$ cat src/rtl/mlp_pkg.sv
// Shared definitions for the MLP load sequencer: sequencer states,
// default geometry of a job and a counter-width helper.
package mlp_pkg;

  localparam int DEF_WORDS_PER_ROW = 8;
  localparam int DEF_NUM_ROWS      = 16;
  localparam int DEF_NUM_WGROUPS   = 8;
  localparam int DEF_WT_WORDS      = 16;
  localparam int DEF_GAP_CYCLES    = 4;
  localparam int DEF_NUM_RESULTS   = 256;

  typedef enum logic [2:0] {
    IDLE    = 3'd0,
    LOAD_IN = 3'd1,
    LOAD_WT = 3'd2,
    GAP     = 3'd3,
    DRAIN   = 3'd4,
    DONE    = 3'd5
  } state_t;

  // Bits needed to count 0..n-1, never less than one bit.
  function automatic int cnt_width(input int n);
    return (n > 1) ? $clog2(n) : 1;
  endfunction

endpackage

$ cat src/rtl/mlp_nested_counter.sv
// Inner/outer position counter with a terminal flag. It saturates at the
// last position instead of wrapping; the owner clears it between uses.
module mlp_nested_counter
  import mlp_pkg::*;
#(
  parameter int INNER_N = 8,
  parameter int OUTER_N = 16,
  localparam int IW = cnt_width(INNER_N),
  localparam int OW = cnt_width(OUTER_N)
) (
  input  logic          clk,
  input  logic          rst,
  input  logic          clear,
  input  logic          inc,
  output logic [IW-1:0] inner,
  output logic [OW-1:0] outer,
  output logic          last
);

  assign last = (inner == IW'(INNER_N - 1)) && (outer == OW'(OUTER_N - 1));

  // Step the inner position, carrying into the outer one; hold at the end.
  always_ff @(posedge clk) begin
    if (rst || clear) begin
      inner <= '0;
      outer <= '0;
    end else if (inc && !last) begin
      if (inner == IW'(INNER_N - 1)) begin
        inner <= '0;
        outer <= outer + OW'(1);
      end else begin
        inner <= inner + IW'(1);
      end
    end
  end

endmodule

$ cat src/rtl/mlp_load_sequencer.sv
// Streams host words into the accelerator as one input load followed by
// per-layer weight loads, then collects the result beats of the job.
module mlp_load_sequencer
  import mlp_pkg::*;
#(
  parameter int WORDS_PER_ROW = DEF_WORDS_PER_ROW,
  parameter int NUM_ROWS      = DEF_NUM_ROWS,
  parameter int NUM_WGROUPS   = DEF_NUM_WGROUPS,
  parameter int WT_WORDS      = DEF_WT_WORDS,
  parameter int GAP_CYCLES    = DEF_GAP_CYCLES,
  parameter int NUM_RESULTS   = DEF_NUM_RESULTS
) (
  input  logic        clk,
  input  logic        rst,
  input  logic        start_i,
  input  logic        abort_i,
  input  logic [2:0]  cfg_layers_i,
  input  logic        s_valid_i,
  input  logic [31:0] s_data_i,
  output logic        s_ready_o,
  output logic        load_en_o,
  output logic [31:0] load_payload_o,
  output logic        load_type_o,
  output logic [3:0]  input_load_number_o,
  output logic [2:0]  layer_number_o,
  output logic [2:0]  weight_number_o,
  input  logic        result_valid_i,
  input  logic [31:0] result_payload_i,
  output logic        result_valid_o,
  output logic [31:0] result_payload_o,
  output logic        busy_o,
  output logic        done_o,
  output logic        err_o
);

  localparam int GW    = cnt_width(GAP_CYCLES);
  localparam int IN_IW = cnt_width(WORDS_PER_ROW);
  localparam int IN_OW = cnt_width(NUM_ROWS);
  localparam int WT_IW = cnt_width(WT_WORDS);
  localparam int WT_OW = cnt_width(NUM_WGROUPS);
  localparam int RS_IW = cnt_width(NUM_RESULTS);

  state_t state, state_next;

  logic [2:0]       cfg_layers;
  logic [2:0]       layer;
  logic [GW-1:0]    gap_cnt;
  logic             gap_last;
  logic             xfer;
  logic             start_ok;
  logic             err_set;
  logic             in_inc, in_last;
  logic             wt_inc, wt_last;
  logic             res_inc, res_last;
  logic [IN_IW-1:0] in_word;
  logic [IN_OW-1:0] in_row;
  logic [WT_IW-1:0] wt_word;
  logic [WT_OW-1:0] wt_group;
  logic [RS_IW-1:0] res_count;
  logic             res_outer;
  logic             unused_cnt_bits;

  assign s_ready_o = (state == LOAD_IN) || (state == LOAD_WT);
  assign busy_o    = (state != IDLE);
  assign done_o    = (state == DONE);

  // An abort in the same cycle as a handshake drops the word.
  assign xfer     = s_ready_o & s_valid_i & ~abort_i;
  assign in_inc   = xfer & (state == LOAD_IN);
  assign wt_inc   = xfer & (state == LOAD_WT);
  assign res_inc  = (state == DRAIN) & result_valid_i;
  assign gap_last = (gap_cnt == GW'(GAP_CYCLES - 1));
  assign start_ok = (state == IDLE) & start_i;
  assign err_set  = (result_valid_i & (state != DRAIN) & (state != DONE))
                  | (start_i & busy_o);

  // Word and result positions only matter through the terminal flags.
  assign unused_cnt_bits = ^{in_word, res_count, res_outer};

  mlp_nested_counter #(.INNER_N(WORDS_PER_ROW), .OUTER_N(NUM_ROWS)) u_in_cnt (
    .clk   (clk),
    .rst   (rst),
    .clear (state != LOAD_IN),
    .inc   (in_inc),
    .inner (in_word),
    .outer (in_row),
    .last  (in_last)
  );

  mlp_nested_counter #(.INNER_N(WT_WORDS), .OUTER_N(NUM_WGROUPS)) u_wt_cnt (
    .clk   (clk),
    .rst   (rst),
    .clear (state != LOAD_WT),
    .inc   (wt_inc),
    .inner (wt_word),
    .outer (wt_group),
    .last  (wt_last)
  );

  mlp_nested_counter #(.INNER_N(NUM_RESULTS), .OUTER_N(1)) u_res_cnt (
    .clk   (clk),
    .rst   (rst),
    .clear (state != DRAIN),
    .inc   (res_inc),
    .inner (res_count),
    .outer (res_outer),
    .last  (res_last)
  );

  // State register.
  always_ff @(posedge clk) begin
    if (rst) state <= IDLE;
    else     state <= state_next;
  end

  // Next-state selection; abort overrides every other transition.
  always_comb begin
    state_next = state;
    case (state)
      IDLE:    if (start_i) state_next = LOAD_IN;
      LOAD_IN: if (in_inc && in_last) state_next = LOAD_WT;
      LOAD_WT: if (wt_inc && wt_last) state_next = GAP;
      GAP:     if (gap_last) state_next = (layer == cfg_layers) ? DRAIN : LOAD_WT;
      DRAIN:   if (res_inc && res_last) state_next = DONE;
      DONE:    state_next = IDLE;
      default: state_next = IDLE;
    endcase
    if (abort_i && (state != IDLE)) state_next = IDLE;
  end

  // Job bookkeeping: latched layer count, layer index, gap timer, sticky error.
  always_ff @(posedge clk) begin
    if (rst) begin
      cfg_layers <= '0;
      layer      <= '0;
      gap_cnt    <= '0;
      err_o      <= 1'b0;
    end else begin
      if (start_ok) begin
        cfg_layers <= cfg_layers_i;
        layer      <= '0;
      end else if ((state == GAP) && (state_next == LOAD_WT)) begin
        layer <= layer + 3'd1;
      end
      gap_cnt <= ((state == GAP) && !gap_last) ? gap_cnt + GW'(1) : '0;
      if (start_ok)     err_o <= 1'b0;
      else if (err_set) err_o <= 1'b1;
    end
  end

  // Accelerator load port: one pulse per accepted word, fields held otherwise.
  always_ff @(posedge clk) begin
    if (rst) begin
      load_en_o           <= 1'b0;
      load_payload_o      <= '0;
      load_type_o         <= 1'b0;
      input_load_number_o <= '0;
      weight_number_o     <= '0;
    end else begin
      load_en_o <= xfer;
      if (xfer) begin
        load_payload_o  <= s_data_i;
        load_type_o     <= (state == LOAD_IN);
        weight_number_o <= 3'(wt_group);
        if (state == LOAD_IN) input_load_number_o <= 4'(in_row);
        else                  input_load_number_o <= 4'(wt_word);
      end
    end
  end

  // Result pass-through with one register stage.
  always_ff @(posedge clk) begin
    if (rst) begin
      result_valid_o   <= 1'b0;
      result_payload_o <= '0;
    end else begin
      result_valid_o   <= result_valid_i;
      result_payload_o <= result_payload_i;
    end
  end

  assign layer_number_o = layer;

endmodule

$ cat config.mk
export PLATFORM = ihp-sg13g2
export DESIGN_NAME = mlp_load_sequencer
export DESIGN_NICKNAME = d
export VERILOG_FILES = /design/src/rtl/mlp_pkg.sv /design/src/rtl/mlp_nested_counter.sv /design/src/rtl/mlp_load_sequencer.sv
export SDC_FILE = /design/constraint.sdc
export NUM_CORES = 1
export LEC_CHECK = 0
export ABC_AREA = 1
export ABC_CLOCK_PERIOD_IN_PS = 1700
export BUFFER_PORTS_ARGS = -buffer_cell sg13g2_buf_2
export CORE_UTILIZATION = 57
export CTS_BUF_LIST = sg13g2_buf_8
export CTS_CLUSTER_DIAMETER = 40
export CTS_CLUSTER_SIZE = 8
export DETAILED_ROUTE_END_ITERATION = 10
export PLACE_DENSITY = 0.95
export REMOVE_ABC_BUFFERS = 1
export SKIP_LAST_GASP = 1
export SLEW_MARGIN = 20
export SYNTH_ARGS = -nofsm -noshare
export SYNTH_HDL_FRONTEND = slang
export SYNTH_SLANG_ARGS = --single-unit
export TNS_END_PERCENT = 20
$ cat constraint.sdc
create_clock -name clk -period 1.7 [get_ports clk]
set_input_delay 0.085 -clock clk [delete_from_list [all_inputs] [get_ports clk]]
set_output_delay 0.085 -clock clk [all_outputs]
set_load 0.1 [all_outputs]
Word-level counts from Yosys, hierarchy flattened
Index checks and enable logic that the tools add are counted.
- register bits after elaboration: 109
- output and inout port bits: 81
- bitwise gates (word level): 13
- eq/ne operators: 17
- add/sub/neg operators: 8
- multiplexer cells: 12
- reductions and logical operators: 27
- operator list (kind ; count):
    two-way mux 3 bit ; 8
    case mux 3 bit (5 select lines) ; 1
    == test 3 bit (second input constant) ; 4
    logical AND 1 bit ; 12
    adder 3 x 1 -> 3 bit (second input constant) ; 3
    AND 1 bit ; 9
    == test 3 x 2 -> 1 bit (second input constant) ; 3
    adder 4 x 1 -> 4 bit (second input constant) ; 2
    adder 8 x 1 -> 8 bit (second input constant) ; 1
    == test 4 bit (second input constant) ; 2
    == test 8 bit (second input constant) ; 1
    two-way mux 4 bit ; 2
    two-way mux 8 bit ; 1
    inequality test 3 bit (second input constant) ; 2
    AND reduction 2 bit ; 3
    logical NOT 1 bit ; 4
    logical OR 1 bit ; 4
    OR reduction 2 bit ; 2
    == test 3 x 1 -> 1 bit (second input constant) ; 1
    == test 3 bit ; 1
    logical NOT 3 bit ; 1
    inequality test 3 x 1 -> 1 bit (second input constant) ; 1
    inequality test 3 x 2 -> 1 bit (second input constant) ; 1
    inverter 1 bit ; 3
    other kinds (5) ; 5

Logic depth before layout (Yosys ltp)
Gate-level depths: netlist (run 1).
- word-level depth: 11
- gate-level depth with buffers: 11

Hierarchy
From an unflattened synthesis (run 1), not the netlist that was laid out.
- cell total of the unflattened synthesis: 507
- area total of the unflattened synthesis: 8749.0 um^2
- by module, submodules not included (module ; area an instance (um^2) ; instances ; cells each ; seq. area each (um^2)):
    mlp_load_sequencer ; 6393.9 ; 1 ; 346 ; 4213.0
    mlp_nested_counter at u_res_cnt ; 905.4 ; 1 ; 61 ; 440.9
    mlp_nested_counter at u_in_cnt ; 727.6 ; 1 ; 50 ; 342.9
    mlp_nested_counter at u_wt_cnt ; 722.1 ; 1 ; 50 ; 342.9

Least setup slack after synthesis (run 1)
No wires, ideal clock.
- path kind: register to register
- start: register state[2]
- end: register load_payload_o[0]
- data arrival time: 1342 ps
- setup time: 124 ps
- slack: 234 ps
- buffers on the path: 2
- stages on the path, launching flop included: 8
- cell sequence: dfrbpq_1 nor3_2 inv_1 nand2_1 nand2_1 buf_2 buf_2 a21oi_1
- word-level cells in the longest chain between the ends: 4
- ends and longest elaborated chain (what ; line ; RTL):
    from (decl) ; mlp_load_sequencer.sv:43 ; state_t state, state_next;
    from (signal assigned) ; mlp_load_sequencer.sv:113 ; else state <= state_next;
    == test 3 x 1 -> 1 bit or == test 3 x 2 -> 1 bit (tied branches) ; mlp_load_sequencer.sv:63 ; assign s_ready_o = (state == LOAD_IN) || (state == LOAD_WT);
    logical OR 1 bit (*) ; mlp_load_sequencer.sv:63 ;
    named net s_ready_o ; mlp_load_sequencer.sv:20 ; output logic s_ready_o,
    AND 1 bit (*) (2 in a row) ; mlp_load_sequencer.sv:68 ; assign xfer = s_ready_o & s_valid_i & ~abort_i;
    to (signal assigned) ; mlp_load_sequencer.sv:162 ; load_payload_o <= s_data_i;
    to (decl) ; mlp_load_sequencer.sv:22 ; output logic [31:0] load_payload_o,
Mark *: on every way through the listed nets, which the timed path passes. The rest lies on a longest branch.
A chain may end at the register's enable or synchronous reset.

Worst setup path in the final report (run 1)
- start: register state[2]
- end: register load_payload_o[7]
- word-level cells in the longest chain between the ends: 4
- ends and longest elaborated chain (what ; line):
    == test 3 x 1 -> 1 bit or == test 3 x 2 -> 1 bit (tied branches) ; mlp_load_sequencer.sv:63
    logical OR 1 bit (*) ; mlp_load_sequencer.sv:63
    AND 1 bit (*) (2 in a row) ; mlp_load_sequencer.sv:68
Every way passes the cells marked *; elsewhere a longest branch is shown, timed or not.

==> flow_metrics.tcl, run 1 <==
set metrics [dict create \
    grt_pass1_wl_um 26600 \
    die-area_mm2 0.0244 \
    slowest_stage "dfrbpq_1" \
    place_area_mm2 0.0106 \
    setup_viol 0 \
    dr.first_iter.drc_count 248 \
    cts_root_buffer "buf_8" \
    timing.rr.end "load_payload_o[7]" \
    core_mm2 0.0141 \
    cp_top_family "buffers and inverters" \
    routed_wl_um 17600 \
    netlist_area_mm2 0.00837 \
    irDropWorstVdd_mv 8.29 \
    worstPathRequired_ns 1.80 \
    end_kind "register" \
    power.leakage_nw 255 \
    drc 0 \
    cts_tree "done" \
    routed_via_density 5.01 \
    synthCells 479 \
    regArea_mm2 0.00534 \
    grt_start_max_net_pins 17 \
    yosys_warnings 1 \
    cpPeakStageDelay_ns 0.24 \
    firstDrtPassIters 4 \
    utilization_pct 79.7 \
    num_rows 31 \
    critical_path_class "reg -> reg" \
    startpoint_type "register" \
    antenna_cells 0 \
    violations "fanout limit" \
    use_metal2_pct 26.5 \
    worstRegToRegCells 9 \
    syn_to_final_growth_pct 34.4 \
    hpwl_um 14000 \
    busiest_layer "Metal2" \
    max-cap-violations 0 \
    grt_usage_pct 9.58 \
    port-buffer-count 153 \
    hold-path-cell-count 2 \
    path_buf_inv 3 \
    initial_core_util_pct 59.3 \
    antenna_found_initial 0 \
    ys_seq_elements 109 \
    swShare_pct 20.1 \
    first_global_vias 3980 \
    power_density_mw_per_mm2 500 \
    crit_chain "nor2_2 -> nand2_2 -> nand2_1 -> nand2_1 -> buf_1 -> buf_1 -> buf_1 -> o21ai_1 -> a21oi_1" \
    synth_area_per_cell_um2 17.5 \
    global_route.usage.metal3_pct 13.3 \
    reg2reg_from "state[2]" \
    crit_start "state[2]" \
    slew_headroom_pct 87.4 \
    synth_cell_types 24 \
    hold_path_class "in -> reg" \
    r2r_slack_ns 0.40 \
    cp_data_arrival_time_ns 1.40 \
    intPower_mw 4.49 \
    final_common_cell "buf_2" \
    drive_gt1_share_pct 23.8 \
    ios 154 \
    grt.metal4_usage_pct 0 \
    clk_latency_ns 0.22 \
    finalMaxSlewViolations 0 \
    gp_congestion 0.579 \
    rsz0062_at_grt "no" \
    final_nets 855 \
    worst_path_most_repeated_cell "buf_1" \
    power_switching_mw 1.13 \
    skew_ns 0.00292 \
    clock.fmax_mhz 768 \
    combPwrFrac_pct 12.1 \
    clock-sinks 109 \
    drv_fanout 1 \
    numCtsBuffers 17 \
    clockPowerShare_pct 23.5 \
    finalCritPeriodShare_pct 76.6 \
    clockBufferDepth 2 \
    layout_common_cells "buf_2 (153), dfrbpq_1 (109), tiehi (109)" \
    tap-cell-count 0 \
    wl_per_cell_um 22.5 \
    overflow 0 \
    die_w_um 156 \
    worstHoldEndpoint "result_payload_o[15]" \
    fillers 554 \
    cts-htree-levels 4 \
    fp.dieH_um 156 \
    via_count 3921 \
    clkTransAtPathRegs_ns 0.03 \
    crit_fanout 8 \
    ant_nets 0 \
    fin_area_mm2 0.0112 \
    power_frac_seq_pct 64.4 \
    hold_violations 0 \
    multiInputGateArea_mm2 0.00251 \
    finalCriticalPeriod_ns 1.30 \
    seq_area_frac_synth_pct 63.8 \
    worst_pin_slew_ns 0.316 \
    hp-start "result_payload_i[15]" \
    status "finished, violations left" \
]
[how the worst max path moves through the flow]
stage | end | depth (start not counted)
floorplan | weight_number_o[0] | 7
global placement | load_payload_o[7] | 9
detailed placement | load_payload_o[17] | 10
CTS | load_payload_o[17] | 10
global route | load_payload_o[17] | 10
finish | load_payload_o[7] | 9
[per-layer routing]
layer / routed length (um) / part of all wire (%)
Metal5: 7 / 0.040
Metal4: 511 / 2.9
Metal3: 6790 / 38
Metal2: 10300 / 59
[worst register-to-register path, stage delays in order, from the launching register on]
cell      delay [ns]
dfrbpq_1        0.24
nor2_2          0.11
nand2_2         0.10
nand2_1         0.07
nand2_1         0.10
buf_1           0.17
buf_1           0.15
buf_1           0.12
o21ai_1         0.09
a21oi_1         0.05
[metrics by stage]
stage | cells | hold WS, ns | TNS (ns) | setup slack, ns | power (mW)
floorplan | 569 | 0.138 | -29.00 | -1.00 | 4.11
global placement | 748 | 0.238 | 0 | 0.491 | 4.28
detailed placement | 748 | 0.240 | 0 | 0.423 | 4.30
CTS | 777 | 0.000138 | 0 | 0.398 | 5.63
global route | 783 | -0.00495 | 0 | 0.251 | 5.78
finish | 783 | 0.0121 | 0 | 0.397 | 5.62
[cell families (layout without fill, tap and decap cells)]
| group | after synthesis | in the layout | synth area share, % |
|---|---|---|---|
| compound gates | 101 | 101 | 11.0 |
| xor+xnor | 6 | 6 | 1.04 |
| buf+inv | 85 | 281 | 6.14 |
| flops | 109 | 109 | 63.8 |
| other cells | 1 | 109 | 0.0867 |
| simple gates | 177 | 177 | 17.9 |
[synth_stat cells, drive strengths merged]
cell,instances,area [um^2]
o21ai,43,390
tiehi,1,7.26
xnor2,6,87.1
nor2,49,374
nand4,1,10.9
and3,1,12.7
inv,67,372
nand2b,2,18.1
nor3,20,189
nand2,43,330
a21o,1,12.7
a21oi,57,517
nand3,12,109
nor2b,48,446
and2,1,9.07
buf,18,142
dfrbpq,109,5340
[cell type report]
type,count,area share (%)
Timing Repair Buffer,194,16.2
Inverter,67,3.31
Clock inverter,3,0.145
Multi-Input combinational cell,284,22.3
Sequential cell,109,47.5
Clock buffer,17,3.57
Tie cell,109,7.03
[sequential cells by signal (all words and copies together) (netlist names), 4 cells and up]
name and flops:
u_wt_cnt.inner 4, load_payload_o 32, u_res_cnt.inner 8, result_payload_o 32, input_load_number_o 4, u_in_cnt.outer 4
[repair_timing]
item,4_1_cts,5_1_grt
setup endpoints to repair,0,0
hold endpoints to repair,9,6
setup buffers,0,0
resized for setup,0,0
hold buffers,9,6
[power by group through the flow]
stage | sequential, mW | combinational (mW) | clock (mW)
final | 3.62 | 0.681 | 1.32
after global routing | 3.62 | 0.720 | 1.44
after CTS | 3.62 | 0.663 | 1.35
after detailed placement | 3.65 | 0.649 | 0
after global placement | 3.65 | 0.636 | 0
after floorplan | 3.96 | 0.150 | 0
Note: power is estimated with default switching activity, not from simulation.
==> inputs of run 2 (changes only) <==
- ABC_CLOCK_PERIOD_IN_PS: 1700 -> 1200
- CORE_UTILIZATION: 57 -> 53
- PLACE_DENSITY: 0.95 -> 0.91
- clock period: 1.7 -> 1.2 ns (I/O delays scaled with it)
==> run 2 against run 1 <==
The flow finishes with violations (fanout limit, setup timing). Power increased by 43%. Maximum frequency grew 7.8%. First-iteration DRC count decreased by 19%. Die area rose by 5.8%. Cell area grew 5.8%. Clock power grew 42%. Non-clock buffer count up 53. Setup slack worse by 0.41 ns.
==> flow_metrics.tcl, run 2 (synthesis results as in run 1) <==
set metrics [dict create \
    routed_via_density 4.86 \
    port-buffer-count 153 \
    r2r_slack_ns -0.009 \
    power_density_mw_per_mm2 676 \
    grt_pass1_wl_um 28300 \
    worstPathRequired_ns 1.32 \
    crit_path_end "layer_number_o[0]" \
    crit_start "state[2]" \
    place_area_mm2 0.0107 \
    worst_slack_ns -0.00882 \
    slew_headroom_pct 90.8 \
    clkTransAtPathRegs_ns 0.03 \
    intPower_mw 6.42 \
    rsz0062_at_grt "yes" \
    numCtsBuffers 17 \
    cts_root_buffer "buf_8" \
    end_kind "register" \
    cts-htree-levels 4 \
    fp.dieH_um 161 \
    first_global_vias 4202 \
    ios 154 \
    power_switching_mw 1.62 \
    swShare_pct 20.2 \
    skew_ns 0.00436 \
    finalNonFillerCells 836 \
    drc 0 \
    hold_path_class "in -> reg" \
    status "finished, violations left" \
    clock-sinks 109 \
    cp_data_arrival_time_ns 1.32 \
    grt_usage_pct 9.64 \
    crit_fanout 6 \
    die-area_mm2 0.0258 \
    timing.rr.end "layer_number_o[0]" \
    antenna_cells 0 \
    syn_to_final_growth_pct 42.2 \
    irDropWorstVdd_mv 8.07 \
    ant_nets 0 \
    hold_violations 0 \
    final_common_cell "buf_2" \
    via_count 4063 \
    grt_start_max_net_pins 17 \
    antenna_found_initial 0 \
    gp_congestion 0.568 \
    core_mm2 0.0152 \
    setup_viol 2 \
    worstRegToRegCells 11 \
    hp-start "rst" \
    layout_common_cells "buf_2 (158), tiehi (109), dfrbpq_1 (106)" \
    initial_core_util_pct 55.2 \
    overflow 0 \
    finalCritPeriodShare_pct 101 \
    drv_fanout 1 \
    startpoint_type "register" \
    finalMaxSlewViolations 0 \
    final_nets 908 \
    clockPowerShare_pct 23.4 \
    power_frac_seq_pct 63.8 \
    fin_area_mm2 0.0119 \
    power.leakage_nw 291 \
    tns_ns -0.0151 \
    clk_latency_ns 0.23 \
    worst_pin_slew_ns 0.230 \
    combPwrFrac_pct 12.8 \
    reg2reg_from "state[2]" \
    routed_wl_um 18500 \
    drive_gt1_share_pct 25.4 \
    hold_ws_ns 0.0276 \
    placed_cells 762 \
    clockBufferDepth 2 \
    wl_per_cell_um 22.1 \
    violations "fanout limit, setup timing" \
    num_rows 32 \
    max-cap-violations 0 \
    die_w_um 161 \
    hpwl_um 13700 \
    finalCriticalPeriod_ns 1.21 \
    tap-cell-count 0 \
    top_regs "load_payload_o: 32 flops, result_payload_o: 32 flops, u_res_cnt.inner: 8 flops" \
    firstDrtPassIters 4 \
    critical_path_class "reg -> reg" \
    dr.first_iter.drc_count 202 \
    cts_tree "done" \
    hold-path-cell-count 2 \
    clock.fmax_mhz 827 \
]
run 2: layout make-up:
cell class              instances  area [um^2]
fillers                       605         3260
inverters                      67          376
clock buffers                  17          401
clock inverters                 3         16.3
repair buffers                247         2410
flip-flops and latches        109         5350
tie cells                     109          791
multi-input cells             284         2560
run 2: what timing repair did:
action | 4_1_cts | 5_1_grt
pin swaps | 0 | 8
hold buffers | 32 | 0
hold endpoints to repair | 32 | 0
endpoints found under the setup margin | 9 | 53
resized for setup | 1 | 19
setup buffers | 4 | 18
run 2: through the flow:
stage	power (mW)	setup WS (ns)	utilization [%]
3_3_place_gp	6.08	0.0584	70.7
2_1_floorplan	5.82	-1.50	-
6_report	8.04	-0.00882	78.5
3_5_place_dp	6.10	-0.0651	70.7
4_1_cts	8.05	-0.0107	77.1
5_1_grt	8.29	-0.0816	78.5
run 2: worst min-delay path by stage:
stage                           end  slack [ns]
3_5_place_dp   result_payload_o[24]        0.21
5_1_grt          load_payload_o[12]        0.01
2_1_floorplan   result_payload_o[0]        0.11
6_report                load_type_o        0.03
3_3_place_gp    result_payload_o[8]        0.21
4_1_cts          load_payload_o[18]        0.02
run 2: layer usage:
| layer | share of wire, % | wire, um | global-route usage [%] |
|---|---|---|---|
| Metal5 | 0 | 0 | 0 |
| Metal3 | 40 | 7480 | 14.3 |
| Metal2 | 56 | 10400 | 25.5 |
| Metal4 | 3.4 | 626 | 0.123 |
run 2: critical path: stages (launching register included):
cell and delay, ns:
dfrbpq_2 0.22, nor2_2 0.10, nand2_2 0.08, nor2b_2 0.10, nand3_1 0.11, nand2_1 0.06, nand2_2 0.06, nor2b_2 0.10
buf_2 0.11, nand3_1 0.08, nand2_1 0.05, nor2_1 0.03
run 2: power by group through the flow:
| stage | clock network [mW] | registers [mW] | logic, mW |
|---|---|---|---|
| 6_report | 1.88 | 5.13 | 1.03 |
| 5_1_grt | 2.07 | 5.13 | 1.09 |
| 4_1_cts | 1.92 | 5.12 | 1.01 |
| 3_5_place_dp | 0 | 5.17 | 0.932 |
| 3_3_place_gp | 0 | 5.16 | 0.915 |
| 2_1_floorplan | 0 | 5.61 | 0.213 |
